<file path="src/rtl/mod2011_unweight.sv">
// mod2011_unweight
// Removes a positional weight 2^k from a mod-M residue: res_out = res_in * 2^(-k) mod M.
// One modular halving per clock; valid/ready handshake on both sides.
//
// Ports:
//   clk        clock, rising edge
//   rst_n      asynchronous active-low reset
//   in_valid   request valid
//   in_ready   request accepted when high (IDLE only)
//   res_in     input residue, any RW-bit value
//   k_in       number of modular halvings
//   out_valid  result valid (DONE only)
//   out_ready  consumer accepts result
//   res_out    result, 0..M-1
//
// state | meaning
// ------+--------------------------------------------------------------
// IDLE  | waiting for a request; in_ready=1
// RUN   | one modular halving per edge, cnt counts remaining halvings
// DONE  | result presented on res_out; held until out_ready

module mod2011_unweight #(
    parameter int M  = 2011,
    parameter int RW = 11,
    parameter int KW = 8
) (
    input  logic          clk,
    input  logic          rst_n,
    input  logic          in_valid,
    output logic          in_ready,
    input  logic [RW-1:0] res_in,
    input  logic [KW-1:0] k_in,
    output logic          out_valid,
    input  logic          out_ready,
    output logic [RW-1:0] res_out
);

    typedef enum logic [1:0] {
        IDLE = 2'd0,
        RUN  = 2'd1,
        DONE = 2'd2
    } state_t;

    localparam logic [RW:0] MOD = M[RW:0];

    state_t        state;
    logic [RW:0]   acc;
    logic [KW-1:0] cnt;

    logic [RW:0]   res_ext;
    logic [RW:0]   res_red;
    logic [RW:0]   acc_sum;

    // 2^RW < 2M, so one conditional subtraction fully reduces any input.
    // acc <= M-1 keeps acc+M within RW+1 bits, and the halved sum stays below M.
    always_comb begin
        res_ext = {1'b0, res_in};
        res_red = (res_ext >= MOD) ? (res_ext - MOD) : res_ext;
        acc_sum = acc + (acc[0] ? MOD : '0);
    end

    always_ff @(posedge clk or negedge rst_n) begin
        if (!rst_n) begin
            state <= IDLE;
            acc   <= '0;
            cnt   <= '0;
        end else begin
            case (state)
                IDLE: begin
                    if (in_valid) begin
                        acc   <= res_red;
                        cnt   <= k_in;
                        state <= (k_in == '0) ? DONE : RUN;
                    end
                end
                RUN: begin
                    acc <= {1'b0, acc_sum[RW:1]};
                    cnt <= cnt - 1'b1;
                    if (cnt == KW'(1))
                        state <= DONE;
                end
                DONE: begin
                    if (out_ready)
                        state <= IDLE;
                end
                default: state <= IDLE;
            endcase
        end
    end

    assign in_ready  = (state == IDLE);
    assign out_valid = (state == DONE);
    assign res_out   = acc[RW-1:0];

endmodule

</file>
<file path="config.mk">
export PLATFORM = asap7
export DESIGN_NAME = mod2011_unweight
export DESIGN_NICKNAME = d
export VERILOG_FILES = /design/src/rtl/mod2011_unweight.sv
export SDC_FILE = /design/constraint.sdc
export NUM_CORES = 1
export LEC_CHECK = 0
export BUFFER_PORTS_ARGS = -buffer_cell BUFx2_ASAP7_75t_R
export CORE_MARGIN = 1.2
export CORE_UTILIZATION = 55
export CORNER = TC
export DETAILED_ROUTE_END_ITERATION = 10
export PLACE_DENSITY = 0.8
export SYNTH_ARGS = -nofsm -noshare
export SYNTH_HDL_FRONTEND = slang
export SYNTH_SLANG_ARGS = --single-unit
</file>
<file path="constraint.sdc">
# times in ps, capacitances in fF
create_clock -name clk -period 400 [get_ports clk]
set_input_delay 80 -clock clk [delete_from_list [all_inputs] [get_ports clk]]
set_output_delay 80 -clock clk [all_outputs]
set_load 2 [all_outputs]
</file>
==> summary.txt, run 1 <==
Timing
  – Clock Skew: 4.35 ps
  – RSZ-0062 raised after global routing: no
  – Max-slew violation count: 0
  – Hold WS: about 36 ps
  – Worst Tran Pin Value: between 100 and 150 ps
  – Final Hold Vio Count: 0
  – Setup TNS Final: 0 ps
  – Period utilisation layout: 71.4%
  – Setup Viol. Count Final: 0
  – Fmax: 3500 MHz
  – Slew margin rel.: roughly 68%
  – Min Tclk post-route: between 200 and 300 ps

Clock network
  – CTS Hold Buffers Added: 0
  – Worst-Skew Late Latency: 48 ps
  – H-Tree Depth: 1
  – Clock tree buffer depth: 2
  – Worst-path clk slew: 39 ps
  – CTS buffer count: 3
  – CTS sink cnt: 21
  – CTS tree: built
  – Root buf cell: BUFx2
  – Setup Fix Bufs, Post-CTS: 0
  – Post-CTS sizing: 0

Cells and area
  – Most frequent cells in the layout: BUFx2 (38), INVx1 (25), DFFASRHQNx1 (21), TIEHIx1 (21), AO21x1 (20)
  – Share of cells above drive strength 1: 31.6%
  – Area grow syn2layout: 16.9%
  – Final core utilization: 67.8%
  – Commonest non-fill, non-tap cell in the layout: BUFx2
  – Final instance area: ~30 um2
  – Fin nets: approximately 270
  – Inserted Diodes: 0

Logic synthesis
  – Syn. warnings: 1
  – Synth cell types: 37
  – Compound-Gate Fraction of Synth Area: between 20% and 30%
  – Leading area contributor after synthesis: DFFASRHQNx1
  – Simple-gate share of the synthesized area: approximately a quarter
  – Largest cells by area after synthesis: DFFASRHQNx1 (32%), AO21x1 (7.0%), AO221x1 (5.3%), OA21x2 (4.9%), INVx1 (4.4%)
  – Largest family of logic cells by synthesized area: compound AO/OA/AOI/OAI gates
  – Adder-Cell Fraction of Synth Area: 0%
  – Synth Cell Area: 25.0 um2
  – #FFs+latches synth: 21
  – Sequential share of the synthesized area: 31.9%
  – XOR/XNOR Fraction of Synth Area: 3.97%
  – Avg Inst Size Synth: 0.127 um2
  – Syn Inst Count: 196
  – Yosys top cell area share: a little under a third

Route
  – DRC Markers: 0
  – 1st-iter DRT viols: 74
  – Avg WL per Cell: 1.78 um
  – ANT nets after route: 0
  – Vias after detailed routing: 2036
  – Vias/cell: 6.97
  – Detailed Routing Iterations Pass 1: 3
  – Post-Route WL: 521 um

Run status
  – Status: finished, final reports clean

Setup path
  – Reg2reg setup slack: about 130 ps
  – Arrival @ worst endpoint: 206 ps
  – R2R cell count: 5
  – Startpoint types: register
  – Required @ worst endpoint: 320 ps
  – CP endpoint kind: output port
  – Max Fanout on Critical Path: 9
  – Worst R2R Start: state[0]$_DFFE_PN0P_
  – R2R Path End: cnt[4]$_DFFE_PN0P_
  – CP Class: reg2out

Hold path
  – HP Class: in2async

Global routing
  – GRT Total Usage: 7.44%
  – Gr ovfl total: 0
  – Pin count of the biggest net entering global routing: 22
  – Vias in the first global route: 1778
  – Global-route wire length before repair: ~840 um

Placed design
  – Area after DPL: 28.8 um2
  – Gpl congestion: slightly above 0.5
  – Hpwl dp: 401 um
  – IO Port Bufs: 35

Die
  – Starting Density: between 50% and 60%
  – CORE AREA: 43.0 um2
  – I/O pin count: 36
  – Chip height: just over 9 um
  – Die Area: ~83 um2
  – Die width: approximately 9 um
  – # rows: 24

Power
  – Comb power frac: about three fifths
  – Leakage: 18.5 nW
  – Net Sw Power: 0.215 mW
  – P_int: approximately 0.28 mW
  – Clock power frac: 7.7%
  – Net Sw Frac: 43.3%
  – Power, Total: 0.496 mW
  – Peak supply drop: 3.77 mV
  – Power Dens Cells: 17000 nW/um2
  – Sequential power share: 31.9%

Flow run
  – Max-cap violation count: 0
==> sequential cells by signal, indices dropped and copies added (netlist names) <==
name / flops
acc: 11
cnt: 8
state: 2
==> routing by layer <==
layer	routed length (um)	up-vias	GRT usage, %
M1	-	784	-
M2	195	1073	17.8
M3	247	156	14.1
M4	60	23	1.76
M5	18	0	2.37
M6	0	0	0
M7	0	-	0
==> power by group through the flow <==
stage / registers [mW] / logic (mW) / clock network [mW]
2_1_floorplan: 0.139 / 0.283 / 0
3_3_place_gp: 0.159 / 0.296 / 0
3_5_place_dp: 0.160 / 0.297 / 0
4_1_cts: 0.157 / 0.298 / 0.0386
5_1_grt: 0.160 / 0.314 / 0.0403
6_report: 0.158 / 0.299 / 0.0384
==> through the flow <==
stage,setup slack (ps),std cells
after floorplan,146,216
after global placement,122,288
after detailed placement,119,288
after CTS,115,292
after global routing,106,292
final,114,292
==> layout make-up <==
cell class	instances	area (um2)
tap	48	1.40
tie	21	0.919
multi-input combinational	134	14.5
inverter	27	1.21
timing repair buffer	37	2.73
clock buffer	4	0.423
sequential	21	7.96
fill	254	13.9
==> cell usage after synthesis <==
master	n
AND2x2	6
AND2x4	1
AND3x1	11
AND3x2	1
AND4x1	10
AND4x2	1
AND5x1	1
AND5x2	1
AO21x1	20
AO221x1	9
AO22x1	5
AO22x2	1
AO32x1	4
AOI21x1	3
AOI22x1	2
BUFx2	7
BUFx3	3
BUFx6f	3
DFFASRHQNx1	21
INVx1	25
INVx2	2
NAND2x1	10
NAND3x1	2
NOR2x1	5
OA211x2	4
OA21x2	12
OA222x2	1
OA22x2	1
OAI21x1	4
OR2x2	1
OR3x1	10
OR4x1	1
OR5x1	1
TIEHIx1	1
XNOR2x1	2
XNOR2x2	2
XOR2x2	2
==> worst max path at each step <==
stage,slack (ps),endpoint,start,cells past startpoint
global route,106,res_out[0],acc[0]$_DFFE_PN0P_,2
global placement,122,acc[9]$_DFFE_PN0P_,res_in[0],6
floorplan,146,cnt[7]$_DFFE_PN0P_,in_valid,6
detailed placement,119,acc[9]$_DFFE_PN0P_,res_in[0],6
finish,114,res_out[0],acc[0]$_DFFE_PN0P_,2
CTS,115,res_out[0],acc[0]$_DFFE_PN0P_,2
==> kinds of logic after synthesis <==
kind of cell	count (synthesis)
AO/OA/AOI/OAI	66
AND/OR/NAND/NOR	62
buffers and inverters	40
flip-flops	21
XOR/XNOR	6
other	1
==> worst max-delay path: stages, from the launching register on <==
cell and delay (ps):
DFFASRHQNx1 93, INVx2 34, BUFx2 30
(Power assumes the default switching activity.)
==> run 2, diff against run 1 <==
ABC_AREA = 1   (was default)
CORE_UTILIZATION = 52   (was 55)
PLACE_DENSITY = 0.79   (was 0.8)
clock period = 251 ps   (was 400 ps; I/O delays follow)
==> run 2 against run 1 <==
Net effect: the flow now finishes with violations (setup timing); combinational power rose to 3.0 times the previous value; wire length rose by 13%; clock-buffer cell count did not move; sequential power rose by 47%; power rose by 140%; synthesized cell count rose by 17%; final area rose by 24%; worst hold slack got worse by 27 ps; synthesized area rose by 12%; critical path depth rose by 6; non-clock buffer count rose by 38; critical endpoint is now acc[10]$_DFFE_PN0P_; largest cell class unchanged.
==> summary.txt, run 2 <==
Setup path
  – Crit-path cells: BUFx6f > INVx5 > NAND2x2 > AOI21x1 > AND3x4 > NOR2x1 > OA21x2 > OAI21x1
  – R2R cell count: 8 (+3)
  – R2R Path End: acc[10]$_DFFE_PN0P_
  – Crit-path leading delay family: flip-flops
  – CP Class: reg2reg
  – Worst path bufs/invs: 2 (unchanged)
  – Required @ worst endpoint: 282 ps (-38 ps)
  – Worst R2R Start: acc[0]$_DFFE_PN0P_
  – CP endpoint kind: register
  – Crit path largest cell delay: 77 ps (-16 ps)
  – Reg2reg setup slack: -3 ps (-128 ps)
  – Arrival @ worst endpoint: 285 ps (+79 ps)
  – Startpoint types: register
  – Max Fanout on Critical Path: 6 (-3)
  – Slowest CP cell: DFFASRHQNx1

Power
  – Comb power frac: 75.4% (+15 points)
  – Clock power frac: 5.1% (-2.6 points)
  – Power, Total: 1.19 mW (+140%)
  – Net Sw Frac: 45.2% (+1.9 points)
  – Leakage: 25.9 nW (+40%)
  – Power Dens Cells: 32800 nW/um2 (+93%)
  – Peak supply drop: 7.01 mV (+86%)
  – Net Sw Power: 0.539 mW (+150%)
  – Sequential power share: 19.6% (-12 points)
  – P_int: 0.652 mW (+130%)

Route
  – ANT nets after route: 0 (unchanged)
  – Vias after detailed routing: 2336 (+15%)
  – 1st-iter DRT viols: 38 (-49%)
  – DRC Markers: 0 (unchanged)
  – Vias/cell: 6.28 (-9.9%)
  – Avg WL per Cell: 1.58 um (-11%)
  – Post-Route WL: 589 um (+13%)
  – Detailed Routing Iterations Pass 1: 2 (-1)

Timing
  – Min Tclk post-route: 254 ps
  – Period utilisation layout: 101%
  – Worst Tran Pin Value: 97.4 ps (-5.48 ps)
  – RSZ-0062 raised after global routing: yes
  – Clock Skew: 4.60 ps (+0.244 ps)
  – Max-slew violation count: 0 (unchanged)
  – Final Hold Vio Count: 0 (unchanged)
  – Slew margin rel.: 69.6% (+1.7 points)
  – Fmax: 3940 MHz
  – Fin worst setup slack: -2.93 ps (-117 ps)
  – Hold WS: 8.54 ps (-27.4 ps)
  – Setup Viol. Count Final: 2 (+2)
  – Setup TNS Final: -5.29 ps (-5.29 ps)

Cells and area
  – Largest regs: acc x11, cnt x8, state x2
  – Max reg flops: 11 (unchanged)
  – Most frequent cells in the layout: BUFx2 (38), BUFx3 (37), INVx1 (29), AO21x1 (29)
  – Inserted Diodes: 0 (unchanged)
  – Fin nets: 344 (+28%)
  – FILL cells: 294 (+16%)
  – Commonest non-fill, non-tap cell in the layout: BUFx2
  – Reg with most FFs: acc
  – Multi-input gate area: 17.5 um2 (+20%)
  – Final core utilization: 71.4% (+3.6 points)
  – Share of cells above drive strength 1: 40.3% (+8.8 points)
  – Area grow syn2layout: 30.0%
  – Final std cells w/o fill: 372 (+27%)
  – Final instance area: 36.3 um2 (+24%)
  – Seq. cell area: 7.96 um2 (unchanged)

Hold path
  – HP Class: in2async

Logic synthesis
  – Synth Cell Area: 27.9 um2 (+12%)
  – Most instantiated cells after synthesis: INVx1 (31), AO21x1 (29), DFFASRHQNx1 (21)
  – Most common cell in the netlist: INVx1
  – Synth Flop Type: DFFASRHQNx1
  – Synth cell types: 35 (-5.4%)
  – Largest cells by area after synthesis: DFFASRHQNx1 (29%), AO21x1 (9.1%), NAND2x1 (6.3%), AOI21x1 (6.3%), OAI21x1 (5.4%)
  – #FFs+latches synth: 21 (unchanged)
  – Yosys top cell area share: 28.5% (-3.4 points)
  – Syn. warnings: 1 (unchanged)
  – Syn Inst Count: 229 (+17%)
  – Leading area contributor after synthesis: DFFASRHQNx1
  – Async set-reset flop share out of synthesis: 100% (unchanged)
  – Sequential share of the synthesized area: 28.5% (-3.4 points)
  – Avg Inst Size Synth: 0.122 um2 (-4.3%)

Placed design
  – Hpwl dp: 467 um (+16%)
  – Place WS: -2.77 ps (-122 ps)
  – Placed Cells incl. Taps: 361 (+25%)
  – Gpl congestion: 0.565 (+10%)
  – IO Port Bufs: 35 (unchanged)
  – Area after DPL: 35.0 um2 (+22%)

Global routing
  – Vias in the first global route: 2214 (+25%)
  – M4 usage: 1.17% (-0.59 points)
  – Gr ovfl total: 0 (unchanged)
  – GR Util M3: 15.7% (+1.6 points)
  – Pin count of the biggest net entering global routing: 22 (unchanged)
  – GRT Total Usage: 7.47% (+0.029 points)
  – Grt M2 use: 16.5% (-1.2 points)
  – Global-route wire length before repair: 949 um (+13%)
  – GRT Max-Usage Layer: M2

Clock network
  – CTS sink cnt: 21 (unchanged)
  – CTS buffer count: 3 (unchanged)
  – Worst-path clk slew: 38 ps (about the same)
  – CTS tree: built
  – H-Tree Depth: 1 (unchanged)
  – Clock tree buffer depth: 2 (unchanged)
  – Root buf cell: BUFx2
  – Worst-Skew Late Latency: 48 ps (about the same)

Die
  – Die width: 9.73 um (+6.4%)
  – Die Area: 94.6 um2 (+13%)
  – Starting Density: 54.9% (-3.1 points)
  – CORE AREA: 50.8 um2 (+18%)
  – I/O pin count: 36 (unchanged)
  – # rows: 26 (+8.3%)
  – Chip height: 9.73 um (+6.4%)

Run status
  – Status: finished, violations left
  – Failing checks: setup timing

Flow run
  – Max-cap violation count: 0 (unchanged)
[run 2: cell count changes after synthesis, sizes merged, moves of 4 or more]
cell / previous run / this run
AO21: 20 / 29
OAI21: 4 / 13
AND2: 7 / 14
INV: 27 / 36
BUF: 13 / 8
XOR2: 2 / 8
AOI21: 3 / 15
NOR2: 5 / 16
NAND2: 10 / 21
OR3: 10 / 4
AND4: 11 / 2
AO221: 9 / 0
OA211: 4 / 0
AND3: 12 / 7
[run 2: power groups by stage]
stage / Clock [mW] / Combinational (mW) / Sequential (mW)
6_report: 0.0606 / 0.898 / 0.233
3_3_place_gp: 0 / 0.847 / 0.236
4_1_cts: 0.0617 / 0.873 / 0.232
5_1_grt: 0.0642 / 0.938 / 0.236
3_5_place_dp: 0 / 0.854 / 0.237
2_1_floorplan: 0 / 0.671 / 0.238
[run 2: logic make-up after synthesis]
kind of cell           count (synthesis)  share of synthesized area [%]
XOR/XNOR                              11                           6.37
AO/OA/AOI/OAI                         84                           32.5
other                                  1                          0.157
AND/OR/NAND/NOR                       68                           23.1
flip-flops                            21                           28.5
buffers and inverters                 44                           9.30
[run 2: worst register-to-register path, stage delays in order, from the launching register on]
cell	delay (ps)
DFFASRHQNx1	77
BUFx6f	31
INVx5	13
NAND2x2	9
AOI21x1	26
AND3x4	37
NOR2x1	10
OA21x2	24
OAI21x1	12
[run 2: final cells by class]
cell class	instances	share of cell area, %
clock buffers	4	1.17
inverters	36	4.86
multi-input cells	163	48.2
flip-flops and latches	21	21.9
well taps	52	4.18
tie cells	21	2.53
repair buffers	75	17.2
[run 2: worst max-delay path by stage]
| stage | startpoint | to | slack (ps) | cells after the start |
|---|---|---|---|---|
| final | acc[0]$_DFFE_PN0P_ | acc[10]$_DFFE_PN0P_ | -3 | 8 |
| after global routing | acc[0]$_DFFE_PN0P_ | acc[7]$_DFFE_PN0P_ | -10 | 7 |
| after CTS | acc[0]$_DFFE_PN0P_ | acc[10]$_DFFE_PN0P_ | -3 | 8 |
| after detailed placement | acc[0]$_DFFE_PN0P_ | acc[10]$_DFFE_PN0P_ | -3 | 8 |
| after global placement | acc[0]$_DFFE_PN0P_ | acc[10]$_DFFE_PN0P_ | 3 | 8 |
| after floorplan | acc[3]$_DFFE_PN0P_ | acc[7]$_DFFE_PN0P_ | 0.3 | 7 |
[run 2: layer usage]
layer  routed length, um  vias up  share of wire, %
M1                     -      923                 -
M2                   212     1247                36
M3                   294      142                50
M4                    55       24               9.3
M5                    26        0               4.4
M6                     0        0                 0
M7                     0        -                 0
[run 2: repair_timing]
action                     in CTS  in global routing
setup buffers                   1                  5
cloned                          1                  0
pin swaps                       3                  3
resized for setup               7                  2
setup endpoints to repair       2                 10
hold endpoints to repair        0                  0
hold buffers                    0                  0
==> run 3, diff against run 2 <==
TNS_END_PERCENT = 30   (was default)
==> run 3 against run 2 <==
Net effect: sequential share of layout area increased by 0.20 points; sequential power about the same; the flow still finishes with violations (setup timing); clock power increased by 0.7%; final cell count decreased by 1.3%; global-route usage about the same; clock skew decreased by 0.54 ps; combinational power decreased by 2%.
==> summary.txt, run 3 (synthesis results as in run 2) <==
Run status
  – Status: finished, violations left
  – Failing checks: setup timing

Timing
  – Max-slew violation count: 0 (unchanged)
  – Min Tclk post-route: 254 ps (-0.245 ps)
  – Period utilisation layout: 101% (about the same)
  – Setup Viol. Count Final: 2 (unchanged)
  – Slew margin rel.: 69.9% (+0.33 points)
  – Final Hold Vio Count: 0 (unchanged)
  – RSZ-0062 raised after global routing: yes
  – Fin worst setup slack: -2.68 ps (+0.245 ps)
  – Fmax: 3940 MHz (about the same)
  – Worst Tran Pin Value: 96.3 ps (-1.07 ps)
  – Clock Skew: 4.05 ps (-0.543 ps)

Placed design
  – IO Port Bufs: 35 (unchanged)
  – Area after DPL: 35.0 um2 (unchanged)
  – Place WS: -2.77 ps (unchanged)
  – Gpl congestion: 0.565 (unchanged)
  – Hpwl dp: 467 um (unchanged)

Cells and area
  – Fin nets: 339 (-1.5%)
  – Area grow syn2layout: 28.8%
  – Inserted Diodes: 0 (unchanged)
  – Final instance area: 35.9 um2 (-0.92%)
  – Share of cells above drive strength 1: 39.4% (-0.95 points)
  – Largest regs: acc x11, cnt x8, state x2
  – Commonest non-fill, non-tap cell in the layout: BUFx2
  – Reg with most FFs: acc
  – Max reg flops: 11 (unchanged)
  – Most frequent cells in the layout: BUFx2 (36), BUFx3 (33), INVx1 (29), AO21x1 (29)

Route
  – M3 wire len: 279 um (-5.1%)
  – Vias after detailed routing: 2309 (-1.2%)
  – WL M2: 211 um (-0.47%)
  – Post-Route WL: 570 um (-3.2%)
  – 1st-iter DRT viols: 41 (+7.9%)
  – M4 wire length: 52 um (-5.5%)
  – Avg WL per Cell: 1.55 um (-1.9%)
  – Vias/cell: 6.29 (+0.19%)
  – DRC Markers: 0 (unchanged)
  – Detailed Routing Iterations Pass 1: 2 (unchanged)
  – ANT nets after route: 0 (unchanged)

Die
  – Die width: 9.73 um (unchanged)
  – CORE AREA: 50.8 um2 (unchanged)
  – Starting Density: 54.9% (unchanged)
  – I/O pin count: 36 (unchanged)
  – Chip height: 9.73 um (unchanged)
  – # rows: 26 (unchanged)
  – Die Area: 94.6 um2 (unchanged)

Clock network
  – Root buf cell: BUFx2
  – CTS buffer count: 3 (unchanged)
  – CTS sink cnt: 21 (unchanged)
  – CTS Hold Buffers Added: 0 (unchanged)
  – Clock tree buffer depth: 2 (unchanged)
  – Worst-path clk slew: 38 ps (about the same)
  – Worst-Skew Late Latency: 48 ps (about the same)
  – CTS tree: built
  – H-Tree Depth: 1 (unchanged)

Setup path
  – CP Class: reg2reg
  – Crit-path cells: BUFx6f > INVx5 > NAND2x2 > AOI21x1 > AND3x4 > NOR2x1 > OA21x2 > OAI21x1
  – CP endpoint kind: register
  – Max Fanout on Critical Path: 11 (+5)
  – Slowest CP cell: DFFASRHQNx1
  – Worst path bufs/invs: 2 (unchanged)
  – Crit path largest cell delay: 71 ps (-5 ps)
  – Crit-path leading delay family: flip-flops
  – Arrival @ worst endpoint: 285 ps (about the same)
  – Startpoint types: register
  – Required @ worst endpoint: 283 ps (about the same)

Flow run
  – Max-cap violation count: 0 (unchanged)

Global routing
  – Vias in the first global route: 2202 (-0.54%)
  – Gr ovfl total: 0 (unchanged)
  – Pin count of the biggest net entering global routing: 22 (unchanged)
  – GRT Total Usage: 7.42% (-0.044 points)
  – Global-route wire length before repair: 943 um (-0.63%)

Hold path
  – HP Class: in2async

Power
  – Peak supply drop: 7.35 mV (+4.8%)
  – Power Dens Cells: 32700 nW/um2 (-0.53%)
  – Power, Total: 1.17 mW (-1.5%)
  – Leakage: 25.6 nW (-1.2%)
## run 3: changes by cell type in the layout (fill, tap and decap cells not counted)
cell	before	now
BUFx3	37	33
BUFx2	38	36
INVx4	0	1
INVx3	3	2
BUFx6f	3	4
## run 3: repair_timing
action                     in CTS  in global routing
setup endpoints to repair       2                 10
pin swaps                       1                  4
resized for setup               3                  9
setup buffers                   1                  1
cloned                          0                  0
## run 3: final timing paths
kind,startpoint,end,slack [ps],depth (start not counted)
min in group clk,k_in[0],cnt[0]$_DFFE_PN0P_,18,3
worst min register to register,cnt[5]$_DFFE_PN0P_,cnt[5]$_DFFE_PN0P_,60,1
worst max-delay path,acc[0]$_DFFE_PN0P_,acc[10]$_DFFE_PN0P_,-3,8
max in group asynchronous,rst_n,state[0]$_DFFE_PN0P_,217,1
worst min-delay path,rst_n,acc[9]$_DFFE_PN0P_,8,1
worst max register to register,acc[0]$_DFFE_PN0P_,acc[10]$_DFFE_PN0P_,-3,8
## run 3: area by class of cell
| type | instances | area (um2) |
|---|---|---|
| inverter | 36 | 1.78 |
| tap | 52 | 1.52 |
| clock buffer | 4 | 0.423 |
| timing repair buffer | 70 | 5.88 |
| fill | 296 | 14.9 |
| sequential | 21 | 7.96 |
| multi-input combinational | 163 | 17.5 |
| tie | 21 | 0.919 |
## run 3: metrics by stage
| stage | hold WS, ps | std cells | setup TNS, ps | util (%) |
|---|---|---|---|---|
| after floorplan | 29.0 | 249 | 0 | - |
| after global placement | 61.2 | 361 | 0 | 68.9 |
| after detailed placement | 61.2 | 361 | -2.77 | 68.9 |
| after CTS | 8.12 | 366 | -2.39 | 70.1 |
| after global routing | 8.58 | 367 | -25.9 | 70.8 |
| final | 7.69 | 367 | -3.26 | 70.8 |
## run 3: report_power, final
| part | total, mW | internal (mW) | switching [mW] |
|---|---|---|---|
| combinational | 0.881 | 0.431 | 0.449 |
| sequential | 0.232 | 0.181 | 0.0515 |
| clock | 0.0610 | 0.0291 | 0.0320 |
| total | 1.17 | 0.641 | 0.533 |
## run 3: metal layers
metal	share of wire (%)	GRT usage, %
M5	4.7	2.48
M4	9.1	1.17
M6	0	0
M7	0	0
M3	49	15.5
M2	37	16.5
